The PDK used here is ASAP7 with modified .lib files: the timing, capacitance and power values were changed, while the .lef, .gds and wire RC files are unchanged. All results below are for the modified .lib, and differ from what the original PDK gives.

$ cat src/rtl/booth_mult_seq.sv
// ============================================================================
// Module   : booth_mult_seq
// Brief    : Sequential radix-2 Booth multiplier (signed/unsigned) with
//            start/done handshake. Optional BOOTH_HALF_OUT_EN adds a
//            half_sel/half_out port pair for narrow result buses.
// Revision : 1.0
// ============================================================================
`default_nettype none

module booth_mult_seq #(
    parameter int WIDTH = 8
) (
    input  logic                 clk,
    input  logic                 rst_n,
    input  logic                 start,
    input  logic                 is_signed,
    input  logic [WIDTH-1:0]     x_in,
    input  logic [WIDTH-1:0]     y_in,
    output logic                 busy,
    output logic                 done,
`ifdef BOOTH_HALF_OUT_EN
    output logic [2*WIDTH-1:0]   product,
    input  logic                 half_sel,
    output logic [WIDTH-1:0]     half_out
`else
    output logic [2*WIDTH-1:0]   product
`endif
);

    localparam int M  = WIDTH + 1;
    localparam int CW = $clog2(M + 1);
    localparam logic [CW-1:0] COUNT_INIT = CW'(M);
    localparam logic [CW-1:0] COUNT_ONE  = CW'(1);

    typedef enum logic [1:0] {
        S_IDLE = 2'd0,
        S_CALC = 2'd1,
        S_DONE = 2'd2
    } state_t;

    state_t          state;
    state_t          next_state;
    logic [M-1:0]    a_reg;
    logic [M-1:0]    x_reg;
    logic [M-1:0]    y_reg;
    logic            e_reg;
    logic [CW-1:0]   count;

    logic            load;
    logic            iterate;
    logic            finish;
    logic [M-1:0]    x_ext;
    logic [M-1:0]    y_ext;
    logic [M-1:0]    sum;

    // One extra operand bit lets the same signed Booth recoding serve unsigned inputs.
    always_comb begin
        x_ext = {is_signed & x_in[WIDTH-1], x_in};
        y_ext = {is_signed & y_in[WIDTH-1], y_in};
    end

    always_comb begin
        sum = a_reg;
        case ({x_reg[0], e_reg})
            2'b10:   sum = a_reg - y_reg;
            2'b01:   sum = a_reg + y_reg;
            default: sum = a_reg;
        endcase
    end

    always_comb begin
        next_state = state;
        load       = 1'b0;
        iterate    = 1'b0;
        finish     = 1'b0;
        busy       = 1'b0;
        done       = 1'b0;
        case (state)
            S_IDLE: begin
                if (start) begin
                    load       = 1'b1;
                    next_state = S_CALC;
                end
            end
            S_CALC: begin
                busy = 1'b1;
                // Last CALC cycle (count exhausted) only latches the product.
                if (count != '0) begin
                    iterate = 1'b1;
                end else begin
                    finish     = 1'b1;
                    next_state = S_DONE;
                end
            end
            S_DONE: begin
                done = 1'b1;
                if (start) begin
                    load       = 1'b1;
                    next_state = S_CALC;
                end else begin
                    next_state = S_IDLE;
                end
            end
            default: next_state = S_IDLE;
        endcase
    end

    always_ff @(posedge clk or negedge rst_n) begin
        if (!rst_n) begin
            state   <= S_IDLE;
            a_reg   <= '0;
            x_reg   <= '0;
            y_reg   <= '0;
            e_reg   <= 1'b0;
            count   <= '0;
            product <= '0;
        end else begin
            state <= next_state;
            if (load) begin
                y_reg <= y_ext;
                x_reg <= x_ext;
                a_reg <= '0;
                e_reg <= 1'b0;
                count <= COUNT_INIT;
            end else if (iterate) begin
                a_reg <= {sum[M-1], sum[M-1:1]};
                x_reg <= {sum[0], x_reg[M-1:1]};
                e_reg <= x_reg[0];
                count <= count - COUNT_ONE;
            end
            if (finish) begin
                product <= {a_reg[WIDTH-2:0], x_reg};
            end
        end
    end

`ifdef BOOTH_HALF_OUT_EN
    always_comb begin
        half_out = half_sel ? product[2*WIDTH-1:WIDTH] : product[WIDTH-1:0];
    end
`endif

endmodule

`default_nettype wire

$ cat config.mk
export PLATFORM = asap7
export DESIGN_NAME = booth_mult_seq
export DESIGN_NICKNAME = d
export VERILOG_FILES = /design/src/rtl/booth_mult_seq.sv
export SDC_FILE = /design/constraint.sdc
export NUM_CORES = 1
export LEC_CHECK = 0
export ABC_CLOCK_PERIOD_IN_PS = 548
export BUFFER_PORTS_ARGS = -buffer_cell BUFx2_ASAP7_75t_R
export CAP_MARGIN = 15
export CORE_UTILIZATION = 48
export CORNER = TC
export CTS_CLUSTER_DIAMETER = 25
export CTS_CLUSTER_SIZE = 40
export DETAILED_ROUTE_END_ITERATION = 12
export GPL_ROUTABILITY_DRIVEN = 1
export GPL_TIMING_DRIVEN = 0
export HOLD_SLACK_MARGIN = 6.0
export PLACE_DENSITY = 0.73
export SYNTH_ARGS = -nofsm -noshare
export SYNTH_HDL_FRONTEND = slang
export SYNTH_SLANG_ARGS = --single-unit
export TC_NLDM_LIB_FILES = /design/modified/asap7sc7p5t_AO_RVT_TT_nldm_211120.lib /design/modified/asap7sc7p5t_INVBUF_RVT_TT_nldm_220122.lib /design/modified/asap7sc7p5t_OA_RVT_TT_nldm_211120.lib /design/modified/asap7sc7p5t_SIMPLE_RVT_TT_nldm_211120.lib /design/modified/asap7sc7p5t_SEQ_RVT_TT_nldm_220123.lib
$ cat constraint.sdc
# times in ps, capacitances in fF
create_clock -name clk -period 548 [get_ports clk]
set_input_delay 109.6 -clock clk [delete_from_list [all_inputs] [get_ports clk]]
set_output_delay 109.6 -clock clk [all_outputs]
set_load 10 [all_outputs]
$ cat asap7_excerpts/config.mk
# From asap7/config.mk (excerpt)
# The design's config.mk overrides what is set with ?=.
export DONT_USE_CELLS          = *x1p*_ASAP7* *xp*_ASAP7*
export DONT_USE_CELLS          += SDF* ICG*
export PLACE_DENSITY ?= 0.60
export MIN_ROUTING_LAYER       ?= M2
export MIN_CLK_ROUTING_LAYER   ?= M4
export MAX_ROUTING_LAYER       ?= M7
$ cat asap7_excerpts/tech.lef
# From asap7/lef/asap7_tech_1x_201209.lef (excerpt)
LAYER M2
  TYPE ROUTING ;
  DIRECTION HORIZONTAL ;
  WIDTH 0.018 ;
  PITCH 0.045 0.036 ;
END M2
LAYER M3
  TYPE ROUTING ;
  DIRECTION VERTICAL ;
  PITCH 0.036 ;
  WIDTH 0.018 ;
END M3
LAYER M4
  TYPE ROUTING ;
  DIRECTION HORIZONTAL ;
  PITCH 0.048 ;
  WIDTH 0.024 ;
END M4
LAYER M5
  TYPE ROUTING ;
  DIRECTION VERTICAL ;
  PITCH 0.048 ;
  WIDTH 0.024 ;
END M5
LAYER M6
  TYPE ROUTING ;
  DIRECTION HORIZONTAL ;
  PITCH 0.064 ;
  WIDTH 0.032 ;
END M6
LAYER M7
  TYPE ROUTING ;
  DIRECTION VERTICAL ;
  PITCH 0.064 ;
  WIDTH 0.032 ;
  TYPE ROUTING ;
  DIRECTION VERTICAL ;
END M7
# From asap7/lef/asap7sc7p5t_28_R_1x_220121a.lef (excerpt)
SITE asap7sc7p5t
  CLASS CORE ;
  SIZE 0.054 BY 0.270 ;
END asap7sc7p5t
$ cat asap7_excerpts/setRC.tcl
# From asap7/setRC.tcl (excerpt)
# kohm/um and fF/um, for estimates until the routed wires are extracted.
set_layer_rc -layer M2 -resistance 4.62311E-02 -capacitance 1.84542E-01
set_layer_rc -layer M3 -resistance 3.63251E-02 -capacitance 1.53955E-01
set_layer_rc -layer M4 -resistance 2.03083E-02 -capacitance 1.89434E-01
set_layer_rc -layer M5 -resistance 1.93005E-02 -capacitance 1.71593E-01
set_layer_rc -layer M6 -resistance 1.18619E-02 -capacitance 1.76146E-01
set_layer_rc -layer M7 -resistance 1.25311E-02 -capacitance 1.47030E-01
set_wire_rc -signal -resistance 3.23151E-02 -capacitance 1.73323E-01
set_wire_rc -clock -resistance 5.13971E-02 -capacitance 1.44549E-01
$ cat asap7_excerpts/modified/cells.lib
/* modified .lib (not the original values) */
/* Excerpt of the modified library that the flow read. Cells: for some kinds of gate, the type with
   the most instances after synthesis (run 1). Some cells of the worst setup path after layout (run
   1) are included. Delay tables are given for some arcs of that path, cut to the rows and columns
   near its slews and loads. Where several tables fit an arc's edges, the slowest sets its delay;
   tables that set no delay on this path are left out. Further tables are examples, with their first
   few index points only. All files have the units and conditions of the first. Everything else is
   left out. */
/* /design/modified/asap7sc7p5t_AO_RVT_TT_nldm_211120.lib (modified) */
library (asap7sc7p5t_AO_RVT_TT_nldm_211120) {
  delay_model : table_lookup;
  capacitive_load_unit (1,ff);
  leakage_power_unit : "1pW";
  time_unit : "1ps";
  voltage_unit : "1V";
  nom_voltage : 0.7;
  lu_table_template (delay_template_7x7_x1) {
    variable_1 : input_net_transition;
    variable_2 : total_output_net_capacitance;
  }
  cell (AO21x1_ASAP7_75t_R) {
    area : 0.08748;
    leakage_power () {
      value : 126.186;
    }
    pin (Y) {
      direction : output;
      function : "(A1 * A2) + (B)";
      max_capacitance : 46.08;
      timing () {
        related_pin : "A2";
        timing_sense : positive_unate;
        timing_type : combinational;
        cell_fall (delay_template_7x7_x1) {
          index_1 ("10, 20, 40");
          index_2 ("0.72, 1.44");
          values ( \
            "19.1016, 21.9405", \
            "21.9383, 24.7694", \
            "26.5795, 29.5322" \
          );
        }
      }
    }
    pin (A1) {
      direction : input;
      capacitance : 0.800676;
    }
    pin (A2) {
      direction : input;
      capacitance : 0.820829;
    }
    pin (B) {
      direction : input;
      capacitance : 0.821861;
    }
  }
}
/* /design/modified/asap7sc7p5t_INVBUF_RVT_TT_nldm_220122.lib (modified) */
library (asap7sc7p5t_INVBUF_RVT_TT_nldm_211120) {
  lu_table_template (delay_template_7x7_x1) {
    variable_1 : input_net_transition;
    variable_2 : total_output_net_capacitance;
  }
  cell (BUFx2_ASAP7_75t_R) {
    area : 0.0729;
    leakage_power () {
      value : 207.368;
    }
    pin (Y) {
      direction : output;
      function : "A";
      max_capacitance : 92.16;
      timing () {
        related_pin : "A";
        timing_sense : positive_unate;
        timing_type : combinational;
        cell_rise (delay_template_7x7_x1) {
          index_1 ("5, 10");
          index_2 ("1.44, 2.88");
          values ( \
            "16.1108, 19.265", \
            "17.8019, 20.8899" \
          );
        }
      }
    }
    pin (A) {
      direction : input;
      capacitance : 0.694563;
    }
  }
  cell (INVx1_ASAP7_75t_R) {
    area : 0.04374;
    leakage_power () {
      value : 61.9021;
    }
    pin (Y) {
      direction : output;
      function : "!A";
      max_capacitance : 46.08;
    }
    pin (A) {
      direction : input;
      capacitance : 0.719116;
    }
  }
  cell (INVx4_ASAP7_75t_R) {
    area : 0.08748;
    pin (Y) {
      direction : output;
      function : "!A";
      max_capacitance : 184.32;
      timing () {
        related_pin : "A";
        timing_sense : negative_unate;
        timing_type : combinational;
        cell_rise (delay_template_7x7_x1) {
          index_1 ("80, 160");
          index_2 ("5.76, 11.52");
          values ( \
            "37.1522, 52.0004", \
            "50.5849, 71.2516" \
          );
        }
      }
    }
    pin (A) {
      direction : input;
      capacitance : 2.71028;
    }
  }
}
/* /design/modified/asap7sc7p5t_OA_RVT_TT_nldm_211120.lib (modified) */
library (asap7sc7p5t_OA_RVT_TT_nldm_211120) {
  lu_table_template (delay_template_7x7_x1) {
    variable_1 : input_net_transition;
    variable_2 : total_output_net_capacitance;
  }
  power_lut_template (power_template_7x7_x1) {
    variable_1 : input_transition_time;
    variable_2 : total_output_net_capacitance;
  }
  cell (OA21x2_ASAP7_75t_R) {
    area : 0.10206;
    leakage_power () {
      value : 192.048;
    }
    pin (Y) {
      direction : output;
      function : "(A1 * B) + (A2 * B)";
      max_capacitance : 92.16;
      timing () {
        related_pin : "A1";
        timing_sense : positive_unate;
        timing_type : combinational;
        cell_rise (delay_template_7x7_x1) {
          index_1 ("5, 10, 20");
          index_2 ("1.44, 2.88, 5.76");
          values ( \
            "16.6176, 19.523, 24.5659", \
            "17.8158, 20.7193, 25.7559", \
            "20.4237, 23.2831, 28.3286" \
          );
        }
      }
      internal_power () {
        related_pin : "B";
        when : "(!A1 * A2)";
        rise_power (power_template_7x7_x1) {
          index_1 ("5, 10");
          index_2 ("1.44, 2.88, 5.76");
          values ( \
            "0.250583, 0.262692, 0.274978", \
            "0.245241, 0.256985, 0.269585" \
          );
        }
      }
    }
    pin (A1) {
      direction : input;
      capacitance : 0.693355;
    }
    pin (A2) {
      direction : input;
      capacitance : 0.731114;
    }
    pin (B) {
      direction : input;
      capacitance : 0.715817;
    }
  }
}
/* /design/modified/asap7sc7p5t_SIMPLE_RVT_TT_nldm_211120.lib (modified) */
library (asap7sc7p5t_SIMPLE_RVT_TT_nldm_211120) {
  lu_table_template (delay_template_7x7_x1) {
    variable_1 : input_net_transition;
    variable_2 : total_output_net_capacitance;
  }
  power_lut_template (power_template_7x7_x1) {
    variable_1 : input_transition_time;
    variable_2 : total_output_net_capacitance;
  }
  cell (AND3x1_ASAP7_75t_R) {
    area : 0.08748;
    leakage_power () {
      value : 144.087;
    }
    pin (Y) {
      direction : output;
      function : "(A * B * C)";
      max_capacitance : 46.08;
      timing () {
        related_pin : "B";
        timing_sense : positive_unate;
        timing_type : combinational;
        cell_fall (delay_template_7x7_x1) {
          index_1 ("10, 20");
          index_2 ("0.72, 1.44, 2.88");
          values ( \
            "14.3969, 16.7502, 21.0515", \
            "17.3873, 19.7459, 24.0535" \
          );
        }
      }
    }
    pin (A) {
      direction : input;
      capacitance : 0.772579;
    }
    pin (B) {
      direction : input;
      capacitance : 0.72445;
    }
    pin (C) {
      direction : input;
      capacitance : 0.7235;
    }
  }
  cell (FAx1_ASAP7_75t_R) {
    area : 0.20412;
    pin (CON) {
      direction : output;
      function : "(!A * !B) + (!A * !CI) + (!B * !CI)";
      max_capacitance : 46.08;
      timing () {
        related_pin : "B";
        timing_sense : negative_unate;
        timing_type : combinational;
        when : "(!A * CI)";
        cell_rise (delay_template_7x7_x1) {
          index_1 ("5, 10, 20");
          index_2 ("2.88, 5.76");
          values ( \
            "36.7326, 58.4773", \
            "38.1065, 59.9096", \
            "41.211, 63.1243" \
          );
        }
      }
    }
    pin (SN) {
      direction : output;
      function : "(A * B * !CI) + (A * !B * CI) + (!A * B * CI) + (!A * !B * !CI)";
      max_capacitance : 46.08;
    }
    pin (A) {
      direction : input;
      capacitance : 2.35678;
    }
    pin (B) {
      direction : input;
      capacitance : 2.57576;
    }
    pin (CI) {
      direction : input;
      capacitance : 1.92785;
    }
  }
  cell (MAJx2_ASAP7_75t_R) {
    area : 0.13122;
    leakage_power () {
      value : 214.339;
    }
    pin (Y) {
      direction : output;
      function : "(A * B) + (A * C) + (B * C)";
      max_capacitance : 92.16;
    }
    pin (A) {
      direction : input;
      capacitance : 0.770927;
    }
    pin (B) {
      direction : input;
      capacitance : 1.45475;
    }
    pin (C) {
      direction : input;
      capacitance : 1.23712;
    }
  }
  cell (NAND2x1_ASAP7_75t_R) {
    area : 0.08748;
    leakage_power () {
      value : 90.3231;
    }
    pin (Y) {
      direction : output;
      function : "(!A) + (!B)";
      max_capacitance : 46.08;
      timing () {
        related_pin : "B";
        timing_sense : negative_unate;
        timing_type : combinational;
        cell_fall (delay_template_7x7_x1) {
          index_1 ("40, 80");
          index_2 ("1.44, 2.88, 5.76, 11.52");
          values ( \
            "13.6884, 18.7654, 26.5313, 39.9614", \
            "17.3242, 24.3165, 34.8714, 50.8746" \
          );
        }
      }
      internal_power () {
        related_pin : "B";
        rise_power (power_template_7x7_x1) {
          index_1 ("5, 10, 20");
          index_2 ("0.72, 1.44, 2.88");
          values ( \
            "0.238491, 0.247978, 0.255662", \
            "0.229108, 0.236541, 0.245139", \
            "0.219827, 0.225482, 0.234049" \
          );
        }
      }
    }
    pin (A) {
      direction : input;
      capacitance : 1.23773;
    }
    pin (B) {
      direction : input;
      capacitance : 1.23791;
    }
  }
  cell (NOR2x1_ASAP7_75t_R) {
    area : 0.08748;
    leakage_power () {
      value : 105.861;
    }
    pin (Y) {
      direction : output;
      function : "(!A * !B)";
      max_capacitance : 46.08;
      timing () {
        related_pin : "A";
        timing_sense : negative_unate;
        timing_type : combinational;
        cell_rise (delay_template_7x7_x1) {
          index_1 ("5, 10");
          index_2 ("0.72, 1.44, 2.88");
          values ( \
            "8.83134, 11.501, 16.7604", \
            "10.2621, 12.9529, 18.2395" \
          );
        }
      }
    }
    pin (A) {
      direction : input;
      capacitance : 1.02139;
    }
    pin (B) {
      direction : input;
      capacitance : 1.03752;
    }
  }
  cell (OR3x1_ASAP7_75t_R) {
    area : 0.08748;
    leakage_power () {
      value : 161.022;
    }
    pin (Y) {
      direction : output;
      function : "(A) + (B) + (C)";
      max_capacitance : 46.08;
      timing () {
        related_pin : "A";
        timing_sense : positive_unate;
        timing_type : combinational;
        cell_rise (delay_template_7x7_x1) {
          index_1 ("5, 10");
          index_2 ("0.72, 1.44");
          values ( \
            "13.8369, 17.0196", \
            "15.5796, 18.7563" \
          );
        }
      }
    }
    pin (A) {
      direction : input;
      capacitance : 0.63883;
    }
    pin (B) {
      direction : input;
      capacitance : 0.597307;
    }
    pin (C) {
      direction : input;
      capacitance : 0.597616;
    }
  }
  cell (TIEHIx1_ASAP7_75t_R) {
    area : 0.04374;
    leakage_power () {
      value : 1.42924;
    }
    pin (H) {
      direction : output;
      function : "1";
    }
  }
  cell (XNOR2x2_ASAP7_75t_R) {
    area : 0.16038;
    leakage_power () {
      value : 368.998;
    }
    pin (Y) {
      direction : output;
      function : "(A * B) + (!A * !B)";
      max_capacitance : 92.16;
      timing () {
        related_pin : "B";
        timing_sense : negative_unate;
        timing_type : combinational;
        when : "!A";
        cell_rise (delay_template_7x7_x1) {
          index_1 ("10, 20, 40");
          index_2 ("1.44, 2.88");
          values ( \
            "29.44, 32.6876", \
            "32.395, 35.6671", \
            "37.2923, 40.5615" \
          );
        }
      }
    }
    pin (A) {
      direction : input;
      capacitance : 1.22555;
    }
    pin (B) {
      direction : input;
      capacitance : 1.18484;
    }
  }
}
/* /design/modified/asap7sc7p5t_SEQ_RVT_TT_nldm_220123.lib (modified) */
library (asap7sc7p5t_SEQ_RVT_TT_nldm_220123) {
  lu_table_template (delay_template_7x7) {
    variable_1 : input_net_transition;
    variable_2 : total_output_net_capacitance;
  }
  power_lut_template (passive_power_template_7x1) {
    variable_1 : input_transition_time;
  }
  cell (DFFASRHQNx1_ASAP7_75t_R) {
    area : 0.37908;
    leakage_power () {
      value : 545.369;
    }
    pin (QN) {
      direction : output;
      function : "IQN";
      max_capacitance : 46.08;
      timing () {
        related_pin : "CLK";
        timing_sense : non_unate;
        timing_type : rising_edge;
        cell_fall (delay_template_7x7) {
          index_1 ("40, 80");
          index_2 ("2.88, 5.76, 11.52");
          values ( \
            "91.2295, 106.949, 132.264", \
            "100.848, 116.572, 141.891" \
          );
        }
      }
    }
    pin (CLK) {
      direction : input;
      capacitance : 0.64343;
      internal_power () {
        when : "(!D * !RESETN * !SETN * !QN)";
        rise_power (passive_power_template_7x1) {
          index_1 ("5, 10, 20");
          values ( \
            "0.261674, 0.258826, 0.254043" \
          );
        }
      }
    }
    pin (D) {
      direction : input;
      capacitance : 0.780734;
    }
    pin (RESETN) {
      direction : input;
      capacitance : 1.02831;
    }
    pin (SETN) {
      direction : input;
      capacitance : 1.50044;
    }
    ff (IQN,IQNN) {
      clear : "!SETN";
      clocked_on : "CLK";
      next_state : "!D";
      preset : "!RESETN";
    }
  }
}
The following results are with the modified .lib, not the original.
# [Yosys cells after proc, flatten, opt, wreduce, memory -nomap -nowiden]
# Index checks and enable logic that the tools add are counted.
[classes] add_sub_neg=3 eq_ne=6 n_mux=21 bitwise_logic=2 n_reduce_logical=5
[op_table] cell="$mux W9" n=4
[op_table] cell="$pmux W9 S2" n=1
[op_table] cell="$mux W1" n=11
[op_table] cell="$add A9 B9 Y9" n=1
[op_table] cell="$sub A9 B9 Y9" n=1
[op_table] cell="$mux W4" n=2
[op_table] cell="$pmux W2 S3" n=1
[op_table] cell="$eq A2 B1 Y1 const B" n=2
[op_table] cell="$eq A2 B2 Y1 const B" n=2
[op_table] cell="$mux W2" n=2
[op_table] cell="$ne A2 B2 Y1 const B" n=2
[op_table] cell="$reduce_bool A4 Y1" n=1
[op_table] cell="$sub A4 B1 Y4 const B" n=1
[op_table] cell="$and A1 B1 Y1" n=2
[op_table] cell="$logic_not A2 Y1" n=1
[op_table] cell="$reduce_and A2 Y1" n=1
[op_table] cell="$reduce_bool A2 Y1" n=1
[op_table] cell="$reduce_or A2 Y1" n=1
[word_totals] register_bits=50 input_bits=20 out_inout_bits=18 wordCells=44

# [Depth between registers and ports, before layout]
# Gate-level depths: netlist (run 1).
[depth] ltp_word=5 depth_mapped=12 ltp_nobuf=12

# [Least setup slack after synthesis (run 1)]
# No wires, ideal clock.
[synth_path] path_kind="reg2reg" start="reg e_reg" end="reg a_reg[4]" setup_time_ps=27.6 arrival_time_ps=452.6 t_required_ps=520.4 setup_slack_ps=67.8 stages_incl_launch_ff=13 n_path_buf=0 period_less_slack_ps=480.2 cell_sequence="DFFASRHQNx1 > INVx4 > AO21x1 > XNOR2x2 > FAx1 > FAx1 > INVx1 > NAND2x1 > AO22x1 > AO21x1 > AND3x1 > XNOR2x2 > AO32x1"
[synth_between] elab_chain_len=4 elab_cells_between_ends=5 classes_between="2 x eq/ne; 3 x mux"
[synth_rtl] item="from (decl)" line_no="46" rtl="logic e_reg;"
[synth_rtl] item="from (signal assigned)" line_no="128" rtl="e_reg <= x_reg[0];"
[synth_rtl] item="$eq A2 B1 Y1 / $eq A2 B2 Y1 (equally long branches)" line_no="64" rtl="case ({x_reg[0], e_reg})"
[synth_rtl] item="$pmux W9 S2 *" line_no="64"
[synth_rtl] item="$mux W9 *" line_no="125" rtl="end else if (iterate) begin"
[synth_rtl] item="$mux W9 *" line_no="119" rtl="if (load) begin"
[synth_rtl] item="to (signal assigned)" line_no="126" rtl="a_reg <= {sum[M-1], sum[M-1:1]};"
[synth_rtl] item="to (decl)" line_no="43" rtl="logic [M-1:0] a_reg;"
# Mark *: on every way between the ends. The rest lies on a longest branch, timed or not. The select of a mux whose other input is x is not followed.
# A chain may end at the register's enable or synchronous reset.

# [Final worst setup path (run 1)]
# Ends and elaborated chain as after synthesis.

# [Use of the excerpt's cells after synthesis (run 1)]
[synth_cell_usage] cell_type="DFFASRHQNx1" n=49 total_area_um2=18.575
[synth_cell_usage] cell_type="INVx1" n=41 total_area_um2=1.793
[synth_cell_usage] cell_type="NAND2x1" n=29 total_area_um2=2.537
[synth_cell_usage] cell_type="OA21x2" n=22 total_area_um2=2.245
[synth_cell_usage] cell_type="AO21x1" n=20 total_area_um2=1.750
[synth_cell_usage] cell_type="AND3x1" n=18 total_area_um2=1.575
[synth_cell_usage] cell_type="BUFx2" n=14 total_area_um2=1.021
[synth_cell_usage] cell_type="XNOR2x2" n=13 total_area_um2=2.085
[synth_cell_usage] cell_type="NOR2x1" n=11 total_area_um2=0.962
[synth_cell_usage] cell_type="OR3x1" n=8 total_area_um2=0.700
[synth_cell_usage] cell_type="MAJx2" n=3 total_area_um2=0.394
[synth_cell_usage] cell_type="FAx1" n=2 total_area_um2=0.408
[synth_cell_usage] cell_type="INVx4" n=1 total_area_um2=0.087
[synth_cell_usage] cell_type="TIEHIx1" n=1 total_area_um2=0.044
[synth_cell_usage] cell_type="types not in the excerpt (23)" n=66 total_area_um2=8.121
[synth_cell_usage] cell_type="total" n=298 total_area_um2=42.297

# [Slew, load and delay along the final worst setup path (run 1)]
# Loads are pin plus wire capacitance. Wire resistance can move a delay away from a plain table lookup.
[layout_launch] path_kind="reg2reg" launch_clock_arrival_ps=59.7
[layout_path_arcs] cell_type="DFFASRHQNx1" arc="CLK -> QN" edges="rise -> fall" input_wire_delay_ps=0.0 input_slew_ps=53.0 load_cap_fF=7.41 arc_delay_ps=116.9 out_arrival_ps=176.6
[layout_path_arcs] cell_type="INVx4" arc="A -> Y" edges="fall -> rise" input_wire_delay_ps=0.8 input_slew_ps=81.5 load_cap_fF=5.93 arc_delay_ps=37.6 out_arrival_ps=215.0
[layout_path_arcs] cell_type="AO21x1" arc="A2 -> Y" edges="rise -> rise" input_wire_delay_ps=0.3 input_slew_ps=44.8 load_cap_fF=1.22 arc_delay_ps=26.5 out_arrival_ps=241.8
[layout_path_arcs] cell_type="XNOR2x2" arc="B -> Y" edges="rise -> fall" input_wire_delay_ps=0.1 input_slew_ps=15.1 load_cap_fF=2.88 arc_delay_ps=40.0 out_arrival_ps=281.9
[layout_path_arcs] cell_type="FAx1" arc="B -> CON" edges="fall -> rise" input_wire_delay_ps=0.4 input_slew_ps=17.3 load_cap_fF=3.57 arc_delay_ps=45.6 out_arrival_ps=327.8
[layout_path_arcs] cell_type="FAx1" arc="CI -> CON" edges="rise -> fall" input_wire_delay_ps=0.1 input_slew_ps=79.6 load_cap_fF=1.50 arc_delay_ps=37.9 out_arrival_ps=365.9
[layout_path_arcs] cell_type="INVx1" arc="A -> Y" edges="fall -> rise" input_wire_delay_ps=0.1 input_slew_ps=44.5 load_cap_fF=2.73 arc_delay_ps=38.7 out_arrival_ps=404.7
[layout_path_arcs] cell_type="NAND2x1" arc="B -> Y" edges="rise -> fall" input_wire_delay_ps=0.2 input_slew_ps=46.5 load_cap_fF=3.39 arc_delay_ps=21.0 out_arrival_ps=425.9
[layout_path_arcs] cell_type="AO22x1" arc="B2 -> Y" edges="fall -> fall" input_wire_delay_ps=0.3 input_slew_ps=26.5 load_cap_fF=2.48 arc_delay_ps=35.3 out_arrival_ps=461.4
[layout_path_arcs] cell_type="AO21x1" arc="A2 -> Y" edges="fall -> fall" input_wire_delay_ps=0.3 input_slew_ps=22.4 load_cap_fF=0.91 arc_delay_ps=23.2 out_arrival_ps=484.9
[layout_path_arcs] cell_type="AND3x1" arc="B -> Y" edges="fall -> fall" input_wire_delay_ps=0.1 input_slew_ps=10.6 load_cap_fF=1.13 arc_delay_ps=15.9 out_arrival_ps=500.9
[layout_path_arcs] cell_type="XNOR2x2" arc="B -> Y" edges="fall -> rise" input_wire_delay_ps=0.1 input_slew_ps=10.0 load_cap_fF=0.93 arc_delay_ps=28.3 out_arrival_ps=529.3
[layout_path_arcs] cell_type="AO32x1" arc="A3 -> Y" edges="rise -> rise" input_wire_delay_ps=0.1 input_slew_ps=11.5 load_cap_fF=0.83 arc_delay_ps=23.4 out_arrival_ps=552.8
[layout_capture] arrival_time_ps=552.8 t_required_ps=588.5 setup_slack_ps=35.6

The following results are with the modified .lib, not the original.
==> impl_table.tex, run 1 <==
\begin{tabular}{lr}
\hline
Metric & Value \\
\hline
\multicolumn{2}{l}{\textbf{Status}} \\
\quad Run status & finished, final reports clean \\
\multicolumn{2}{l}{\textbf{Worst setup path}} \\
\quad Kind of start point of the critical path & register \\
\quad Required arrival time at the worst endpoint & 588 ps \\
\quad Startpoint of the worst-slack reg-to-reg timing path & e\_reg\$\_DFFE\_PN0P\_ \\
\quad Reg2Reg Setup Slack & 36 ps \\
\quad Type of element capturing the critical path & register \\
\quad Critical Path AT & 553 ps \\
\quad Crit Reg-Reg Endpoint & a\_reg[4]\$\_DFFE\_PN0P\_ \\
\quad Critical setup path kind & reg -> reg \\
\quad R2R cell count & 12 \\
\quad Worst-path fanout max & 7 \\
\multicolumn{2}{l}{\textbf{Floorplanning}} \\
\quad Row Count & 34 \\
\quad Die outline width & 11.4 um \\
\quad Die outline height & 11.4 um \\
\quad Core ar. & 85.8 um\^{}2 \\
\quad Count of pins on the block boundary & 38 \\
\quad Total Die Area & 130 um\^{}2 \\
\quad Starting density of the core & 49.3\% \\
\multicolumn{2}{l}{\textbf{Synthesis}} \\
\quad Most numerous cell in the Yosys netlist & DFFASRHQNx1\_ASAP7\_75t\_R \\
\quad Portion of the post-synthesis area used by sequential elements & 43.9\% \\
\quad Register bit total from synthesis & 49 \\
\quad Synth cell count leaders & DFFASRHQNx1\_ASAP7\_75t\_R, INVx1\_ASAP7\_75t\_R, NAND2x1\_ASAP7\_75t\_R \\
\quad Share of synthesized registers carrying an async set or reset & 100\% \\
\quad Number of unique standard cell types used by synthesis & 37 \\
\quad Yosys synthesis warning count & 1 \\
\quad Top cell type's share of synthesized area & 43.9\% \\
\quad Post-synthesis instance total & 298 \\
\quad Dominant cells by area after synthesis & DFFASRHQNx1\_ASAP7\_75t\_R, NAND2x1\_ASAP7\_75t\_R, OA21x2\_ASAP7\_75t\_R \\
\quad Syn Std Cell Area & 42.3 um\^{}2 \\
\quad Cell type with the largest total area after synthesis & DFFASRHQNx1\_ASAP7\_75t\_R \\
\quad Synthesized area divided by synthesized cell count & 0.142 um\^{}2 \\
\quad Primary FF master, synth & DFFASRHQNx1\_ASAP7\_75t\_R \\
\multicolumn{2}{l}{\textbf{Detailed routing}} \\
\quad Number of design-rule violations left by the first detailed-router iteration & 76 \\
\quad Routed via count divided by cell count & 6.44 \\
\quad WL per Instance & 1.60 um \\
\quad Residual DRC & 0 \\
\quad TritonRoute pass-1 iters & 4 \\
\quad Number of routed nets with antenna violations & 0 \\
\quad Overall routed net length & 735 um \\
\quad Count of vias placed by the detailed router & 2955 \\
\multicolumn{2}{l}{\textbf{Cells and area}} \\
\quad Fraction of final layout cells sized beyond drive strength 1 & 33.0\% \\
\quad Layout net count & 412 \\
\quad Ant diodes & 0 \\
\quad Largest register FFs & 16 \\
\quad Fill cell total of the finished layout & 487 \\
\quad Relative area change from synthesis to final layout & 17.5\% \\
\multicolumn{2}{l}{\textbf{Timing}} \\
\quad Final hold violations & 0 \\
\quad Relative slew slack & 17.5\% \\
\quad Slew at the pin closest to its max-slew limit & 264 ps \\
\quad Maximum clock skew at final layout & 8.05 ps \\
\quad Accumulated negative setup slack & 0 ps \\
\quad Unrepaired setup endpoints after global routing & false \\
\quad Number of failing setup endpoints in the final timing report & 0 \\
\quad Worst hold slack & 54.0 ps \\
\quad Fmax achieved & 1950 MHz \\
\quad Count of final max-slew check failures & 0 \\
\quad Final worst path period need & 512 ps \\
\quad Part of the cycle the worst path needs & 93.5\% \\
\multicolumn{2}{l}{\textbf{CTS}} \\
\quad CTS tree & built \\
\quad Max Root-Sink Buffers & 2 \\
\quad Clock transition at the register clock pins on the worst setup and hold paths after CTS & 53 ps \\
\quad Maximum level of the CTS H-tree & 2 \\
\quad Buffer cell driving the clock tree root & BUFx2\_ASAP7\_75t\_R \\
\quad Quantity of hold-fixing buffers added after cts & 0 \\
\quad Number of setup buffers added after CTS & 0 \\
\quad Worst skew pair latency & 61 ps \\
\quad CTS-repair resized insts & 0 \\
\quad Number of sinks on the clock net & 49 \\
\quad Total CTS buffers & 5 \\
\multicolumn{2}{l}{\textbf{Min path}} \\
\quad Hold Path Origin & x\_in[6] \\
\quad Hold Path Depth & 2 \\
\quad Worst-case hold path end point & x\_reg[6]\$\_DFFE\_PN0P\_ \\
\quad Path type of the worst min-delay path & in -> reg \\
\multicolumn{2}{l}{\textbf{Job}} \\
\quad Max-cap check violation count & 0 \\
\multicolumn{2}{l}{\textbf{GRT}} \\
\quad Number of global-route vias before repair & 2662 \\
\quad Pin count of the biggest net entering global routing & 50 \\
\quad Total global routing track utilization & 7.24\% \\
\quad Total grt overflow & 0 \\
\quad Global-route wire length before repair & 1190 um \\
\multicolumn{2}{l}{\textbf{Place}} \\
\quad Buffers added on ports & 37 \\
\quad Global placement routability congestion & 0.540 \\
\quad Hpwl dp & 576 um \\
\hline
\end{tabular}
==> cells in the final DEF, fill, tap and decap left out, types with 3 or more instances in the layout <==
| master | Yosys | layout |
|---|---|---|
| BUFx2_ASAP7_75t_R | 14 | 58 |
| DFFASRHQNx1_ASAP7_75t_R | 49 | 49 |
| TIEHIx1_ASAP7_75t_R | 1 | 49 |
| INVx1_ASAP7_75t_R | 41 | 41 |
| NAND2x1_ASAP7_75t_R | 29 | 29 |
| OA21x2_ASAP7_75t_R | 22 | 22 |
| AO21x1_ASAP7_75t_R | 20 | 20 |
| AND3x1_ASAP7_75t_R | 18 | 18 |
| XNOR2x2_ASAP7_75t_R | 13 | 13 |
| NOR2x1_ASAP7_75t_R | 11 | 11 |
| AND2x2_ASAP7_75t_R | 11 | 11 |
| OR3x1_ASAP7_75t_R | 8 | 8 |
| OA211x2_ASAP7_75t_R | 8 | 8 |
| AO221x1_ASAP7_75t_R | 7 | 7 |
| AO32x1_ASAP7_75t_R | 6 | 6 |
| OAI21x1_ASAP7_75t_R | 4 | 4 |
| XOR2x2_ASAP7_75t_R | 3 | 3 |
| OR2x2_ASAP7_75t_R | 3 | 3 |
| MAJx2_ASAP7_75t_R | 3 | 3 |
==> stage by stage <==
step / cell area [um^2] / worst slack [ps] / utilization (%) / std cells
6_report: 49.7 / 35.6 / 57.9 / 459
4_1_cts: 49.7 / 39.1 / 57.9 / 459
5_1_grt: 49.7 / 21.5 / 57.9 / 459
3_3_place_gp: 49.1 / 50.0 / 57.2 / 451
3_5_place_dp: 49.1 / 49.1 / 57.2 / 451
2_1_floorplan: 44.4 / 67.8 / - / 346
==> worst max-delay path, stage by stage, from the launching register on <==
cell                     delay [ps]
DFFASRHQNx1_ASAP7_75t_R         117
INVx4_ASAP7_75t_R                38
AO21x1_ASAP7_75t_R               27
XNOR2x2_ASAP7_75t_R              40
FAx1_ASAP7_75t_R                 46
FAx1_ASAP7_75t_R                 38
INVx1_ASAP7_75t_R                39
NAND2x1_ASAP7_75t_R              21
AO22x1_ASAP7_75t_R               35
AO21x1_ASAP7_75t_R               23
AND3x1_ASAP7_75t_R               16
XNOR2x2_ASAP7_75t_R              28
AO32x1_ASAP7_75t_R               23
==> worst max-delay path by stage <==
stage	start	to	slack, ps	cells past startpoint
CTS	e_reg$_DFFE_PN0P_	a_reg[4]$_DFFE_PN0P_	39	12
detailed placement	e_reg$_DFFE_PN0P_	a_reg[4]$_DFFE_PN0P_	49	12
global route	e_reg$_DFFE_PN0P_	a_reg[4]$_DFFE_PN0P_	22	12
finish	e_reg$_DFFE_PN0P_	a_reg[4]$_DFFE_PN0P_	36	12
floorplan	e_reg$_DFFE_PN0P_	a_reg[4]$_DFFE_PN0P_	68	12
global placement	e_reg$_DFFE_PN0P_	a_reg[4]$_DFFE_PN0P_	50	12
==> metal layers <==
layer	share of wire [%]	wire, um	track usage [%]
M2	38	277	16.4
M3	50	370	15.1
M4	9.5	70	2.36
M5	2.4	18	1.36
M6	0	0	0
M7	0	0	0
==> area by class of cell <==
type	count	area (um^2)	area share (%)
inverter	42	1.88	3.79
multi-input combinational	191	20.7	41.6
tap	68	1.98	3.99
sequential	49	18.6	37.4
buffer	15	1.11	2.23
timing repair buffer	37	2.70	5.43
clock inverter	1	0.102	0.205
tie	49	2.14	4.31
clock buffer	7	0.510	1.03
==> kinds of logic after synthesis <==
kind of cell | after synthesis | synth area share [%]
AND/OR/NAND/NOR | 91 | 19.8
AO/OA/AOI/OAI | 78 | 20.7
buffers and inverters | 57 | 7.07
flip-flops | 49 | 43.9
XOR/XNOR | 17 | 6.48
adder cells (fa/ha/maj) | 5 | 1.90
other | 1 | 0.103
Power of run 1 is left out: the tool's default activity adds up to more than one toggle a clock period on the data nets, which glitch-free logic cannot reach.
==> run 2: changes to the inputs <==
Settings changed: ABC_CLOCK_PERIOD_IN_PS 548 to 620, PLACE_DENSITY 0.73 to 0.68.
Clock period 548 ps to 620 ps, I/O delays scaled along.
The following results are with the modified .lib, not the original.
==> run 2 against run 1 <==
Compared with the run above:
- setup slack better by 72 ps
- die area unchanged
- hold slack better by 11 ps
- critical endpoint unchanged
- global-route usage hardly changed
- utilization increased by 0.31 points
- sequential share of layout area decreased by 0.20 points
- cell count did not move
- largest cell class unchanged
- clock-buffer cell count decreased by 2
- highest routed layer unchanged
==> impl_table.tex, run 2 (synthesis gave the netlist of run 1 again) <==
\begin{tabular}{lr}
\hline
Metric & Value \\
\hline
\multicolumn{2}{l}{\textbf{Floorplanning}} \\
\quad Starting density of the core & 49.3\% \\
\quad Die outline width & 11.4 um \\
\quad Core ar. & 85.8 um\^{}2 \\
\quad Die outline height & 11.4 um \\
\quad Row Count & 34 \\
\quad Count of pins on the block boundary & 38 \\
\quad Total Die Area & 130 um\^{}2 \\
\multicolumn{2}{l}{\textbf{Detailed routing}} \\
\quad TritonRoute pass-1 iters & 3 \\
\quad Number of routed nets with antenna violations & 0 \\
\quad Residual DRC & 0 \\
\quad WL per Instance & 1.61 um \\
\quad Count of vias placed by the detailed router & 2871 \\
\quad Routed via count divided by cell count & 6.25 \\
\quad Number of design-rule violations left by the first detailed-router iteration & 70 \\
\quad Overall routed net length & 739 um \\
\multicolumn{2}{l}{\textbf{Cells and area}} \\
\quad Largest register FFs & 16 \\
\quad Fill cell total of the finished layout & 515 \\
\quad Commonest non-fill, non-tap cell in the layout & BUFx2\_ASAP7\_75t\_R \\
\quad Fraction of final layout cells sized beyond drive strength 1 & 33.0\% \\
\quad Ant diodes & 0 \\
\quad Relative area change from synthesis to final layout & 18.1\% \\
\quad Layout net count & 412 \\
\quad Final core occ & 58.2\% \\
\quad Commonest cells after routing, fill and taps aside & BUFx2\_ASAP7\_75t\_R, DFFASRHQNx1\_ASAP7\_75t\_R, TIEHIx1\_ASAP7\_75t\_R, INVx1\_ASAP7\_75t\_R, NAND2x1\_ASAP7\_75t\_R \\
\multicolumn{2}{l}{\textbf{Timing}} \\
\quad Slew at the pin closest to its max-slew limit & 264 ps \\
\quad Worst hold slack & 64.8 ps \\
\quad Final hold violations & 0 \\
\quad Final worst path period need & 512 ps \\
\quad Part of the cycle the worst path needs & 82.6\% \\
\quad Number of failing setup endpoints in the final timing report & 0 \\
\quad Maximum clock skew at final layout & 9.63 ps \\
\quad Count of final max-slew check failures & 0 \\
\quad Fmax achieved & 1950 MHz \\
\quad Crit path setup slack, layout & 108 ps \\
\quad Unrepaired setup endpoints after global routing & false \\
\quad Accumulated negative setup slack & 0 ps \\
\quad Relative slew slack & 17.4\% \\
\multicolumn{2}{l}{\textbf{GRT}} \\
\quad Total grt overflow & 0 \\
\quad Most congested layer reported by global routing & M2 \\
\quad Global-route wire length before repair & 1180 um \\
\quad M4 Track Usage GR & 2.08\% \\
\quad M2 track demand over resource & 17.4\% \\
\quad Number of global-route vias before repair & 2584 \\
\quad M3 Usage GRT & 14.3\% \\
\quad Pin count of the biggest net entering global routing & 50 \\
\quad Total global routing track utilization & 7.27\% \\
\multicolumn{2}{l}{\textbf{CTS}} \\
\quad Buffer cell driving the clock tree root & BUFx2\_ASAP7\_75t\_R \\
\quad CTS-repair resized insts & 0 \\
\quad Total CTS buffers & 5 \\
\quad Clock transition at the register clock pins on the worst setup and hold paths after CTS & 61 ps \\
\quad Quantity of hold-fixing buffers added after cts & 0 \\
\quad Number of setup buffers added after CTS & 0 \\
\quad Worst skew pair latency & 64 ps \\
\quad CTS tree & built \\
\quad Maximum level of the CTS H-tree & 2 \\
\quad Max Root-Sink Buffers & 2 \\
\quad Number of sinks on the clock net & 49 \\
\multicolumn{2}{l}{\textbf{Worst setup path}} \\
\quad Kind of start point of the critical path & register \\
\quad R2R cell count & 12 \\
\quad Type of element capturing the critical path & register \\
\quad Slowest stage cell, crit path & DFFASRHQNx1\_ASAP7\_75t\_R \\
\quad Cell chain of the critical path & INVx4, AO21x1, XNOR2x2, FAx1, FAx1, INVx1, NAND2x1, AO22x1, AO21x1, AND3x1, XNOR2x2, AO32x1 \\
\quad Worst-path fanout max & 7 \\
\quad Required arrival time at the worst endpoint & 661 ps \\
\quad Critical setup path kind & reg -> reg \\
\quad Critical Path AT & 554 ps \\
\quad Delay of the slowest cell on the worst path & 118 ps \\
\multicolumn{2}{l}{\textbf{Place}} \\
\quad Hpwl dp & 571 um \\
\quad Buffers added on ports & 37 \\
\quad Global placement routability congestion & 0.545 \\
\quad Worst setup slack before clock tree synthesis & 122 ps \\
\multicolumn{2}{l}{\textbf{Min path}} \\
\quad Path type of the worst min-delay path & reg -> reg \\
\quad Hold Path Depth & 2 \\
\multicolumn{2}{l}{\textbf{Status}} \\
\quad Run status & finished, final reports clean \\
\multicolumn{2}{l}{\textbf{Job}} \\
\quad Max-cap check violation count & 0 \\
\hline
\end{tabular}
==> run 2: cell types whose count changed in the layout (fill, tap and decap cells not counted) <==
cell                      before  now
INVx5_ASAP7_75t_R              1    0
CKINVDCx6p67_ASAP7_75t_R       0    1
INVx4_ASAP7_75t_R              1    2
INVx3_ASAP7_75t_R              0    1
BUFx2_ASAP7_75t_R             58   56
==> run 2: worst paths after layout <==
kind	from	slack [ps]	end
min	x_reg[8]$_DFFE_PN0P_	65	product[8]$_DFFE_PN0P_
min reg2reg	x_reg[8]$_DFFE_PN0P_	65	product[8]$_DFFE_PN0P_
max reg2reg	e_reg$_DFFE_PN0P_	108	a_reg[4]$_DFFE_PN0P_
min in group asynchronous	rst_n	95	product[8]$_DFFE_PN0P_
max	e_reg$_DFFE_PN0P_	108	a_reg[4]$_DFFE_PN0P_
max in group asynchronous	rst_n	464	y_reg[7]$_DFFE_PN0P_
==> run 2: worst max-delay path, delay by kind of cell, from the launching register on <==
kind	cells	cell delay (ps)
compound gates	4	110
xor+xnor	2	68
fa+ha+maj	2	82
buf+inv	2	74
flops	1	118
simple gates	2	37
==> run 2: metrics by stage <==
stage / cells / instance area, um^2
floorplan: 346 / 44.4
global placement: 451 / 49.1
detailed placement: 451 / 49.1
CTS: 459 / 50.0
global route: 459 / 50.0
finish: 459 / 50.0
==> run 2: layout make-up <==
class | instances | area (um^2) | area share, %
Tie cell | 49 | 2.14 | 4.29
Sequential cell | 49 | 18.6 | 37.2
Buffer | 15 | 1.11 | 2.22
Multi-Input combinational cell | 191 | 20.7 | 41.4
Inverter | 42 | 1.88 | 3.77
Clock buffer | 5 | 0.365 | 0.730
Clock inverter | 3 | 0.510 | 1.02
Tap cell | 68 | 1.98 | 3.97
Timing Repair Buffer | 37 | 2.70 | 5.40
==> run 2: metal layers <==
metal / wire, um / vias up
M1: - / 1135
M2: 306 / 1600
M3: 353 / 113
M4: 58 / 23
M5: 21 / 0
M6: 0 / 0
M7: 0 / -
Power of run 2 is left out for the same reason.
==> run 3: changes to the inputs <==
Settings changed: ABC_CLOCK_PERIOD_IN_PS 620 to 505.
Clock period 620 ps to 505 ps, I/O delays scaled along.
The following results are with the modified .lib, not the original.
==> run 3 against run 2 <==
Compared with the run above:
- hold slack got worse by 22 ps
- fmax up 5.1%
- clock-buffer cell count is the same
- wire length up 0.54%
- setup slack got worse by 90 ps
- sequential cell count stayed put
- utilization grew 0.10 points
- non-clock buffer count rose by 1
- first-iteration DRC count is 14% lower
- largest cell class unchanged
==> impl_table.tex, run 3 (synthesis gave the netlist of run 1 again) <==
\begin{tabular}{lr}
\hline
Metric & Value \\
\hline
\multicolumn{2}{l}{\textbf{Status}} \\
\quad Run status & finished, final reports clean \\
\multicolumn{2}{l}{\textbf{Worst setup path}} \\
\quad Worst setup endpoint & a\_reg[4]\$\_DFFE\_PN0P\_ \\
\quad Crit Reg-Reg Endpoint & a\_reg[4]\$\_DFFE\_PN0P\_ \\
\quad Worst-path fanout max & 7 \\
\quad CP Depth & 12 \\
\quad Cell chain of the critical path & INVx4, AO21x1, XNOR2x2, FAx1, FAx1, INVx1, NAND2x1, AO22x1, AO21x1, AND3x1, XNOR2x2, AO32x1 \\
\quad Startpoint of the worst-slack reg-to-reg timing path & e\_reg\$\_DFFE\_PN0P\_ \\
\quad Reg2Reg Setup Slack & 17 ps \\
\quad Delay of the slowest cell on the worst path & 101 ps \\
\quad Critical setup path kind & reg -> reg \\
\quad Type of element capturing the critical path & register \\
\quad Timing startpoint of the critical path & e\_reg\$\_DFFE\_PN0P\_ \\
\quad Kind of start point of the critical path & register \\
\quad R2R cell count & 12 \\
\quad CP bufs+invs & 2 \\
\quad Required arrival time at the worst endpoint & 546 ps \\
\quad Top delay family on crit path & compound AO/OA/AOI/OAI gates \\
\quad Critical Path AT & 529 ps \\
\quad Slowest stage cell, crit path & DFFASRHQNx1\_ASAP7\_75t\_R \\
\multicolumn{2}{l}{\textbf{Place}} \\
\quad Buffers added on ports & 37 \\
\quad Hpwl dp & 571 um \\
\quad Worst setup slack before clock tree synthesis & 7.43 ps \\
\quad Placed Area & 49.1 um\^{}2 \\
\quad Global placement routability congestion & 0.545 \\
\multicolumn{2}{l}{\textbf{Timing}} \\
\quad Count of final max-slew check failures & 0 \\
\quad Part of the cycle the worst path needs & 96.6\% \\
\quad Maximum clock skew at final layout & 9.25 ps \\
\quad Number of failing setup endpoints in the final timing report & 0 \\
\quad Unrepaired setup endpoints after global routing & false \\
\quad Fmax achieved & 2050 MHz \\
\quad Final worst path period need & 488 ps \\
\quad Accumulated negative setup slack & 0 ps \\
\quad Final hold violations & 0 \\
\quad Slew at the pin closest to its max-slew limit & 263 ps \\
\quad Crit path setup slack, layout & 17.3 ps \\
\quad Relative slew slack & 17.8\% \\
\multicolumn{2}{l}{\textbf{Floorplanning}} \\
\quad Die outline height & 11.4 um \\
\quad Row Count & 34 \\
\quad Die outline width & 11.4 um \\
\quad Count of pins on the block boundary & 38 \\
\quad Total Die Area & 130 um\^{}2 \\
\quad Core ar. & 85.8 um\^{}2 \\
\quad Starting density of the core & 49.3\% \\
\multicolumn{2}{l}{\textbf{CTS}} \\
\quad Max Root-Sink Buffers & 2 \\
\quad Total CTS buffers & 5 \\
\quad Buffer cell driving the clock tree root & BUFx2\_ASAP7\_75t\_R \\
\quad Clock transition at the register clock pins on the worst setup and hold paths after CTS & 59 ps \\
\quad Maximum level of the CTS H-tree & 2 \\
\quad CTS tree & built \\
\quad CTS-repair resized insts & 0 \\
\quad Worst skew pair latency & 63 ps \\
\quad Quantity of hold-fixing buffers added after cts & 0 \\
\quad Number of sinks on the clock net & 49 \\
\multicolumn{2}{l}{\textbf{GRT}} \\
\quad Global-route wire length before repair & 1190 um \\
\quad Total global routing track utilization & 7.31\% \\
\quad Number of global-route vias before repair & 2595 \\
\quad Total grt overflow & 0 \\
\quad Pin count of the biggest net entering global routing & 50 \\
\multicolumn{2}{l}{\textbf{Job}} \\
\quad Max-cap check violation count & 0 \\
\multicolumn{2}{l}{\textbf{Cells and area}} \\
\quad Ant diodes & 0 \\
\quad Commonest non-fill, non-tap cell in the layout & BUFx2\_ASAP7\_75t\_R \\
\quad Largest register FFs & 16 \\
\quad Fill cell total of the finished layout & 515 \\
\quad Fraction of final layout cells sized beyond drive strength 1 & 33.2\% \\
\quad Final core occ & 58.3\% \\
\quad Layout net count & 413 \\
\quad Combined area of the multi-input logic cells & 20.7 um\^{}2 \\
\quad Relative area change from synthesis to final layout & 18.3\% \\
\quad Final Cell Area & 50.0 um\^{}2 \\
\quad Area of all sequential standard cells & 18.6 um\^{}2 \\
\quad Commonest cells after routing, fill and taps aside & BUFx2\_ASAP7\_75t\_R, DFFASRHQNx1\_ASAP7\_75t\_R, TIEHIx1\_ASAP7\_75t\_R, INVx1\_ASAP7\_75t\_R, NAND2x1\_ASAP7\_75t\_R \\
\multicolumn{2}{l}{\textbf{Detailed routing}} \\
\quad Count of vias placed by the detailed router & 2894 \\
\quad M2 layer wirelength in the final routing & 303 um \\
\quad Number of routed nets with antenna violations & 0 \\
\quad Detail Route M3 WL & 358 um \\
\quad Residual DRC & 0 \\
\quad WL per Instance & 1.62 um \\
\quad Number of design-rule violations left by the first detailed-router iteration & 60 \\
\quad TritonRoute pass-1 iters & 3 \\
\quad Overall routed net length & 743 um \\
\quad Routed via count divided by cell count & 6.29 \\
\quad M4 wirelength from detailed routing & 59 um \\
\multicolumn{2}{l}{\textbf{Min path}} \\
\quad Path type of the worst min-delay path & in -> reg \\
\hline
\end{tabular}
## run 3: cell count changes in the layout (fill, tap and decap cells not counted), sizes merged
cell,delta
BUF,+1
## run 3: timing repair
action                                 4_1_cts  5_1_grt
setup endpoints to repair                    2        0
endpoints found under the hold margin        0        0
setup buffers                                1        0
## run 3: worst min path at each step
| stage | from | end | depth (start not counted) |
|---|---|---|---|
| 2_1_floorplan | count[3]$_DFFE_PN0P_ | count[3]$_DFFE_PN0P_ | 1 |
| 3_3_place_gp | x_reg[3]$_DFFE_PN0P_ | product[3]$_DFFE_PN0P_ | 2 |
| 3_5_place_dp | x_reg[2]$_DFFE_PN0P_ | product[2]$_DFFE_PN0P_ | 2 |
| 4_1_cts | x_in[6] | x_reg[6]$_DFFE_PN0P_ | 2 |
| 5_1_grt | x_in[6] | x_reg[6]$_DFFE_PN0P_ | 2 |
| 6_report | x_in[7] | x_reg[7]$_DFFE_PN0P_ | 2 |
## run 3: per-stage QoR
stage,std cells,hold WS (ps)
after floorplan,346,72.5
after global placement,451,75.2
after detailed placement,451,75.6
after CTS,460,41.7
after global routing,460,40.2
final,460,43.2
## run 3: per-layer routing
metal / vias to the layer above / GRT usage [%] / part of all wire, %
M2: 1615 / 17.5 / 41
M4: 25 / 2.08 / 7.9
M6: 0 / 0 / 0
M5: 0 / 1.85 / 3.0
M1: 1137 / - / -
M3: 117 / 14.4 / 48
M7: - / 0 / 0
## run 3: cell type report
| cell class | instances | area share [%] |
|---|---|---|
| plain buffers | 15 | 2.21 |
| clock buffers | 5 | 0.728 |
| clock inverters | 3 | 1.02 |
| inverters | 42 | 3.76 |
| multi-input cells | 191 | 41.3 |
| flip-flops and latches | 49 | 37.1 |
| well taps | 68 | 3.96 |
| tie cells | 49 | 4.28 |
| repair buffers | 38 | 5.57 |
Power of run 3 is left out for the same reason.
